--- src/rtl/muldiv_iter_if.sv ---
// muldiv_iter_if: request/response bundle between the execute stage and the
// M-extension unit. The pipeline side drives the request, the unit answers.
interface muldiv_iter_if #(
  parameter int DWIDTH = 32
);
  logic              start;
  logic [2:0]        MDFunc;
  logic [DWIDTH-1:0] A;
  logic [DWIDTH-1:0] B;
  logic              busy;
  logic              done;
  logic [DWIDTH-1:0] MDOut;

  modport master (
    output start, MDFunc, A, B,
    input  busy, done, MDOut
  );

  modport slave (
    input  start, MDFunc, A, B,
    output busy, done, MDOut
  );
endinterface

--- src/rtl/muldiv_iter.sv ---
// muldiv_iter: RV32M/RV64M multiply/divide execute unit.
// Multiplies and divide special cases (divide by zero, signed overflow) finish
// the cycle after acceptance; other divides run a radix-2 restoring divider
// for DWIDTH iterations followed by one sign-fix cycle.
module muldiv_iter #(
  parameter  int DWIDTH = 32,
  localparam int CWIDTH = $clog2(DWIDTH + 1)
) (
  input logic          clock,
  input logic          reset,
  muldiv_iter_if.slave bus
);

  typedef enum logic [1:0] {
    S_IDLE = 2'd0,
    S_DIV  = 2'd1,
    S_FIX  = 2'd2
  } state_t;

  localparam logic [DWIDTH-1:0] MOST_NEG = {1'b1, {(DWIDTH-1){1'b0}}};

  state_t              r_state;
  state_t              w_state_nxt;
  logic                w_busy;
  logic                w_accept;

  logic [DWIDTH-1:0]   r_rem;
  logic [DWIDTH-1:0]   r_quo;
  logic [DWIDTH-1:0]   r_dvs;
  logic [DWIDTH-1:0]   r_out;
  logic [CWIDTH-1:0]   r_cnt;
  logic                r_neg_q;
  logic                r_neg_r;
  logic                r_is_rem;
  logic                r_done;

  logic                w_a_sgn;
  logic                w_b_sgn;
  logic signed [2*DWIDTH-1:0] w_a_ext;
  logic signed [2*DWIDTH-1:0] w_b_ext;
  logic signed [2*DWIDTH-1:0] w_prod;
  logic [DWIDTH-1:0]   w_mul_res;

  logic                w_sdiv;
  logic                w_div0;
  logic                w_ovf;
  logic [DWIDTH-1:0]   w_spec_res;

  logic [DWIDTH:0]     w_shift;
  logic                w_fits;
  logic [DWIDTH-1:0]   w_sub;
  logic [DWIDTH-1:0]   w_fix_res;

  // Two's-complement negate when the flag is set (abs value and sign fix).
  function automatic logic [DWIDTH-1:0] f_cond_neg(input logic neg,
                                                   input logic [DWIDTH-1:0] x);
    return neg ? -x : x;
  endfunction

  // Multiply: extend each operand according to its signedness so that one
  // 2*DWIDTH product serves MUL, MULH, MULHSU and MULHU.
  assign w_a_sgn   = (bus.MDFunc == 3'b001) || (bus.MDFunc == 3'b010);
  assign w_b_sgn   = (bus.MDFunc == 3'b001);
  assign w_a_ext   = {{DWIDTH{w_a_sgn & bus.A[DWIDTH-1]}}, bus.A};
  assign w_b_ext   = {{DWIDTH{w_b_sgn & bus.B[DWIDTH-1]}}, bus.B};
  assign w_prod    = w_a_ext * w_b_ext;
  assign w_mul_res = (bus.MDFunc[1:0] == 2'b00) ? w_prod[DWIDTH-1:0]
                                                : w_prod[2*DWIDTH-1:DWIDTH];

  // Divide special cases are resolved without iterating.
  assign w_sdiv     = ~bus.MDFunc[0];
  assign w_div0     = (bus.B == '0);
  assign w_ovf      = w_sdiv && (bus.A == MOST_NEG) && (bus.B == '1);
  assign w_spec_res = w_div0 ? (bus.MDFunc[1] ? bus.A : '1)
                             : (bus.MDFunc[1] ? '0    : bus.A);

  // One restoring step: shift {rem,quo} left, trial-subtract the divisor.
  // The shifted remainder needs DWIDTH+1 bits; a successful difference is
  // always below the divisor, so its low DWIDTH bits are exact.
  assign w_shift = {r_rem, r_quo[DWIDTH-1]};
  assign w_fits  = (w_shift >= {1'b0, r_dvs});
  assign w_sub   = w_shift[DWIDTH-1:0] - r_dvs;

  assign w_fix_res = r_is_rem ? f_cond_neg(r_neg_r, r_rem)
                              : f_cond_neg(r_neg_q, r_quo);

  assign w_accept  = bus.start && !w_busy;
  assign bus.busy  = w_busy;
  assign bus.done  = r_done;
  assign bus.MDOut = r_out;

  // FSM state register.
  always_ff @(posedge clock) begin
    if (reset) r_state <= S_IDLE;
    else       r_state <= w_state_nxt;
  end

  // FSM next state and busy: only a divide needing iteration leaves IDLE.
  always_comb begin
    w_state_nxt = r_state;
    w_busy      = 1'b0;
    unique case (r_state)
      S_IDLE: begin
        if (bus.start && bus.MDFunc[2] && !w_div0 && !w_ovf) w_state_nxt = S_DIV;
      end
      S_DIV: begin
        w_busy = 1'b1;
        if (r_cnt == CWIDTH'(1)) w_state_nxt = S_FIX;
      end
      S_FIX: begin
        w_busy      = 1'b1;
        w_state_nxt = S_IDLE;
      end
      default: w_state_nxt = S_IDLE;
    endcase
  end

  // Datapath: operand capture, divider iteration, result write and done pulse.
  always_ff @(posedge clock) begin
    if (reset) begin
      r_rem    <= '0;
      r_quo    <= '0;
      r_dvs    <= '0;
      r_out    <= '0;
      r_cnt    <= '0;
      r_neg_q  <= 1'b0;
      r_neg_r  <= 1'b0;
      r_is_rem <= 1'b0;
      r_done   <= 1'b0;
    end else begin
      r_done <= 1'b0;
      if (r_state == S_FIX) begin
        r_out  <= w_fix_res;
        r_done <= 1'b1;
      end else if (r_state == S_DIV) begin
        r_rem <= w_fits ? w_sub : w_shift[DWIDTH-1:0];
        r_quo <= {r_quo[DWIDTH-2:0], w_fits};
        r_cnt <= r_cnt - CWIDTH'(1);
      end else if (w_accept) begin
        if (!bus.MDFunc[2]) begin
          r_out  <= w_mul_res;
          r_done <= 1'b1;
        end else if (w_div0 || w_ovf) begin
          r_out  <= w_spec_res;
          r_done <= 1'b1;
        end else begin
          r_rem    <= '0;
          r_quo    <= f_cond_neg(w_sdiv & bus.A[DWIDTH-1], bus.A);
          r_dvs    <= f_cond_neg(w_sdiv & bus.B[DWIDTH-1], bus.B);
          r_neg_q  <= w_sdiv & (bus.A[DWIDTH-1] ^ bus.B[DWIDTH-1]);
          r_neg_r  <= w_sdiv & bus.A[DWIDTH-1];
          r_is_rem <= bus.MDFunc[1];
          r_cnt    <= CWIDTH'(DWIDTH);
        end
      end
    end
  end

endmodule

--- src/flat_wrapper.sv ---
// flat-port wrapper written by rule: the top's interface ports become plain ports
module muldiv_iter_flat 
#(
  parameter  int DWIDTH = 32,
  localparam int CWIDTH = $clog2(DWIDTH + 1)
)
  (clock, reset, bus_start, bus_MDFunc, bus_A, bus_B, bus_busy, bus_done, bus_MDOut);
  muldiv_iter_if #(.DWIDTH(DWIDTH)) bus_i ();
  input logic clock;
  input logic reset;
  input wire logic [$bits(bus_i.start)-1:0] bus_start;
  input wire logic [$bits(bus_i.MDFunc)-1:0] bus_MDFunc;
  input wire logic [$bits(bus_i.A)-1:0] bus_A;
  input wire logic [$bits(bus_i.B)-1:0] bus_B;
  output wire logic [$bits(bus_i.busy)-1:0] bus_busy;
  output wire logic [$bits(bus_i.done)-1:0] bus_done;
  output wire logic [$bits(bus_i.MDOut)-1:0] bus_MDOut;
  assign bus_i.start = bus_start;
  assign bus_i.MDFunc = bus_MDFunc;
  assign bus_i.A = bus_A;
  assign bus_i.B = bus_B;
  assign bus_busy = bus_i.busy;
  assign bus_done = bus_i.done;
  assign bus_MDOut = bus_i.MDOut;
  muldiv_iter #(.DWIDTH(DWIDTH)) u_core (.clock(clock), .reset(reset), .bus(bus_i));
endmodule
--- config.mk ---
export PLATFORM = asap7
export DESIGN_NAME = muldiv_iter_flat
export DESIGN_NICKNAME = d
export VERILOG_FILES = /design/src/rtl/muldiv_iter_if.sv /design/src/rtl/muldiv_iter.sv /design/src/flat_wrapper.sv
export SDC_FILE = /design/constraint.sdc
export NUM_CORES = 2
export LEC_CHECK = 0
export BUFFER_PORTS_ARGS = -buffer_cell BUFx2_ASAP7_75t_R
export CAP_MARGIN = 20
export CORE_MARGIN = 1
export CORE_UTILIZATION = 55
export CORNER = WC
export CTS_CLUSTER_SIZE = 16
export DETAILED_ROUTE_END_ITERATION = 7
export GPL_TIMING_DRIVEN = 0
export PLACE_DENSITY = 0.83
export SLEW_MARGIN = 15
export SYNTH_ARGS = -nofsm -noshare
export SYNTH_HDL_FRONTEND = slang
export SYNTH_SLANG_ARGS = --single-unit
--- constraint.sdc ---
# times in ps, capacitances in fF
create_clock -name clock -period 5410 [get_ports clock]
set_clock_uncertainty 15 [all_clocks]
set_input_delay 541 -clock clock [delete_from_list [all_inputs] [get_ports clock]]
set_output_delay 541 -clock clock [all_outputs]
set_load 10 [all_outputs]
### Word-level counts from Yosys, hierarchy flattened

Cells that the tools add are included.
Widths: inputs -> output; s select.

* register bits after elaboration: 140
* latch bits: 0
* RAM bits: 0
* memory bits (read-only): 0
* bits of input ports: 70
* output and inout bits: 34
* word-level logic and storage cells: 98
* memories kept: 0

* add/subtract/negate cells: 6
* multiply operators: 1
* divide/modulo/power cells: 0
* magnitude comparators: 1
* eq/ne operators: 12
* shifts and indexed selects: 0
* muxes and demuxes: 36
* bitwise operators: 10
* reduce and logical (&&, ||, !) cells: 22

Operators with widths (count)
* $mux 32: 23
* $neg 32->32: 4
* $eq 32x32->1 const B: 2
* $mul 33x33->64: 1
* $ge 33x32->1: 1
* $logic_not 32->1: 1
* $sub 32x32->32: 1
* $mux 6: 4
* $ne 2x1->1 const B: 4
* $eq 6x1->1 const B: 1
* $logic_and 1x1->1: 6
* $mux 1: 6
* $reduce_bool 2->1: 3
* $sub 6x1->6 const B: 1
* $and 1x1->1: 5
* $reduce_and 5->1: 1
* $logic_not 2->1: 2
* $mux 2: 2
* $not 1->1: 4
* $pmux 2 s2: 1
* $reduce_and 4->1: 1
* $eq 3x1->1 const B: 1
* $eq 3x2->1 const B: 1
* $logic_not 1->1: 3
* 8 further kinds: 9

### Depth between registers and ports, before layout

* depth after elaboration: 9
* depth in mapped cells: 40
* mapped depth without buffers: 34

### Worst setup path after synthesis

No wires, ideal clock.

* path kind: input -> register
* start: input bus_A[2]
* end: register u_core.r_out[28] (netlist: u_core.bus.MDOut[28])
* setup time: 27.4 ps
* data arrival time: 2227.7 ps
* required time: 5367.6 ps
* path slack: 3140.0 ps
* cell stages on the path: 32
* cells stage by stage: BUFx3 -> BUFx2 -> BUFx2 -> BUFx2 -> AND2x2 -> FAx1 -> FAx1 -> FAx1 -> OR3x1 -> AND2x2 -> XOR2x2 -> FAx1 -> INVx1 -> FAx1 -> FAx1 -> INVx1 -> FAx1 -> INVx1 -> MAJx2 -> MAJx2 -> OA211x2 -> OA21x2 -> OA211x2 -> OA211x2 -> OA31x2 -> OA21x2 -> OA21x2 -> OA21x2 -> XNOR2x2 -> AO221x1 -> AO32x1 -> BUFx3

* word-level cells in the longest chain between the ends: 6
* elaborated cells on any way between the ends: 12
* classes of those cells: mul: 1; eq/ne: 2; mux: 5; reduce/logical: 4

RTL lines
* start, declared: line flat_wrapper.sv:13 `input wire logic [$bits(bus_i.A)-1:0] bus_A;`
* $mul 33x33->64 / $eq 32x32->1 (equally long branches): line muldiv_iter.sv:66, muldiv_iter.sv:73
* $mux 32 / $logic_and 1x1->1 (equally long branches): line muldiv_iter.sv:67, muldiv_iter.sv:73
* $mux 32 / $logic_and 1x1->1 (equally long branches): line muldiv_iter.sv:140, muldiv_iter.sv:73
* $mux 32 / $logic_or 1x1->1 (equally long branches): line muldiv_iter.sv:139, muldiv_iter.sv:143
* $mux 32 / $ne 3x1->1 (equally long branches)
* $mux 32 / $reduce_and 3->1 (equally long branches)
* end signal, assigned: line muldiv_iter.sv:133 `r_out <= w_fix_res;`
* end signal, assigned: line muldiv_iter.sv:141 `r_out <= w_mul_res;`
* end signal, assigned: line muldiv_iter.sv:144 `r_out <= w_spec_res;`
* end, declared: line muldiv_iter.sv:30 `logic [DWIDTH-1:0] r_out;`

Parallel ways exist; a longest one is shown, timed or not. The select of a mux whose other input is x is not followed.
A chain may end at the register's enable or synchronous reset.

### Final worst setup path

* start: input bus_A[0]
* end: register u_core.r_out[20] (netlist: u_core.bus.MDOut[20])

The elaborated chain is that of the path after synthesis.

==> metrics.txt <==
Final Wtd Congestion=slightly above 0.7; Crit path largest cell delay=roughly 130 ps; Area Overhead vs Synth=3.39%; Rows=roughly 130; Cell variety after synth=45; core area=0.00132 mm2; first-pass GRT wire length=around 32000 um; Avg Cell Area, Syn=~0.10 um2; die height=between 30 and 40 um; Ant. Diodes=0; Max Root-Sink Buffers=2; Worst-Margin Slew=between 200 and 250 ps; Initial Utilization=55.5%; design area=between 700 and 800 um2; area leader, netlist=FAx1; Mapped Cells=between 6000 and 7000; # resized after CTS=0; largest net degree at the start of global routing=17; achievable frequency=roughly 410 MHz; Yosys reg bits=140; Avg Vias per Cell=approximately 7.8; placed instance count=around 7400; cts bufs inserted=17; Finish-stage setup viols=0; crit path capture type=flip-flop; most frequent cell after synthesis=INVx1; share of post-route cells with drive strength above 1=39.0%; Synth Net Count=between 8000 and 9000; CP max-delay cell=FAx1; DRT Pass-1 Iters=6; hpwl dp=18900 um; launch point of the worst reg-to-reg path=u_core.r_dvs[0]$_SDFFE_PP0P_; final non-filler cell total=7452; Seq/Total Area, Yosys=5.58%; worst rel slew slack=between 20% and 30%; Main synth FF type=DFFHQNx1; fin nets=8201; DR vias=just under 60000; worst-path fanout max=10; hold_sp=u_core.bus.MDOut[8]$_SDFFE_PP0P_; Sinks on Clock Net=140; Worst EP arrival=2521 ps; startpoint class of the critical path=input port; Port Buf Inserts=93; Yosys warnings=1; post-synth top area share=28.7%; Final period util=a little under half; Root Buffer=BUFx8; Mapped Area=~730 um2; vias in the first global route=roughly 54000; CP startpoint=bus_A[0]; Post-synth top cells=INVx1 (1989), AND2x2 (1056), FAx1 (1027); Slew Limit Fails=0; Post-DRT Antenna Nets=0; RSZ-0062 raised after global routing=no; post-route setup TNS=0 ps; Clock Latency Late Sink=119 ps; Cell Area, Placed=about 750 um2; post-layout min period=roughly 2400 ps; Avg WL per Cell=2.97 um; CTS tree=built; hold_buf cts=0; Clock Pin Slew Worst Setup and Hold Paths=~18 ps; gr ovfl total=0; Synth async-reset ratio=0%; status=completed; synth top area cells=FAx1 (29%), AND2x2 (13%), INVx1 (12%); Hold Crit Class=reg -> reg; max cap viols=0; Hold Vio Cnt, Final=0; Die W=38.5 um; Req. time, crit path=between 5000 and 6000 ps; most frequent cell on the critical path=FAx1; I/O pins=104; die area=roughly 0.0015 mm2; initial detailed-routing violation count=1674; GRT Util Overall=between 10% and 20%; postcts setup bufs=0; critical path class=in -> reg; Post-Route WL=22200 um; DRC=0; H-tree depth=4
-- cell usage in the layout (no fill, tap or decap), drive strengths merged, types with 12 or more instances in the layout --
cell type	instances
AND4	42
OR3	103
XOR2	178
AO221	20
NOR2	203
AO32	60
BUF	612
AOI21	31
AND3	95
AND2	1057
OA211	112
FA	1027
OAI22	32
OR2	70
OA21	192
AO22	12
AND5	13
NAND2	211
OR4	13
DFFHQN	140
MAJ	143
AO21	288
XNOR2	384
OAI21	42
INV	1997
-- stage by stage --
stage                     setup WS [ps]  util, %  hold slack, ps
final                              2974     57.4            82.0
after global routing               2937     57.4            88.1
after CTS                          3004     57.4            83.1
after detailed placement           2895     56.9            82.1
after global placement             2909     56.8            82.2
after floorplan                    3140        -            78.6
-- cell type report --
| type | count | area [um2] |
|---|---|---|
| Fill cell | 6403 | 561 |
| Buffer | 490 | 36.3 |
| Timing Repair Buffer | 98 | 7.63 |
| Sequential cell | 140 | 40.8 |
| Tap cell | 336 | 9.80 |
| Clock inverter | 7 | 0.598 |
| Multi-Input combinational cell | 4367 | 567 |
| Clock buffer | 24 | 6.72 |
| Inverter | 1990 | 87.1 |
-- cells by family after synthesis --
logic type,Yosys count,synth area share [%]
and+or+nand+nor,1819,22.1
xor gates and xnor gates,562,12.3
AOI/OAI and AO/OA,816,11.9
adders and majority gates,1170,31.2
DFF,140,5.58
buffers and inverters,2480,16.9
-- registers in the layout, summed over array words and instances (netlist names) --
signal and cells:
u_core.bus.MDOut 32, u_core.r_cnt 6, u_core.r_neg_r 1, u_core.r_state 2
u_core.bus.done 1, u_core.r_neg_q 1, u_core.r_is_rem 1, u_core.r_rem 32
u_core.r_quo 32, u_core.r_dvs 32
-- worst max-delay path, delay by kind of cell --
kind                     cells  cell delay, ps
AND/OR/NAND/NOR              6             353
buffers and inverters        9             464
XOR/XNOR                     2              98
adder cells (fa/ha/maj)      8             588
AO/OA/AOI/OAI                9             456
-- worst paths after layout --
kind	to	slack, ps	depth (start not counted)
worst max-delay path	u_core.bus.MDOut[20]$_SDFFE_PP0P_	2974	34
worst min-delay path	u_core.bus.MDOut[8]$_SDFFE_PP0P_	82	2
worst max register to register	u_core.r_rem[28]$_SDFFE_PP0P_	4329	20
worst min register to register	u_core.bus.MDOut[8]$_SDFFE_PP0P_	82	2
-- metal layers --
metal  wire, um  vias up  global-route usage, %  part of all wire, %
M7          107        -                  0.718                 0.48
M6          177       22                  0.636                 0.80
M5         1490      116                   6.92                  6.7
M4         4880     1095                   10.0                   22
M3        10500     6755                   35.6                   47
M2         5060    31700                   34.8                   23
M1            -    18400                      -                    -
Power is not shown: default switching activity piles up to over one toggle a cycle in this logic, so the estimate is an artifact.
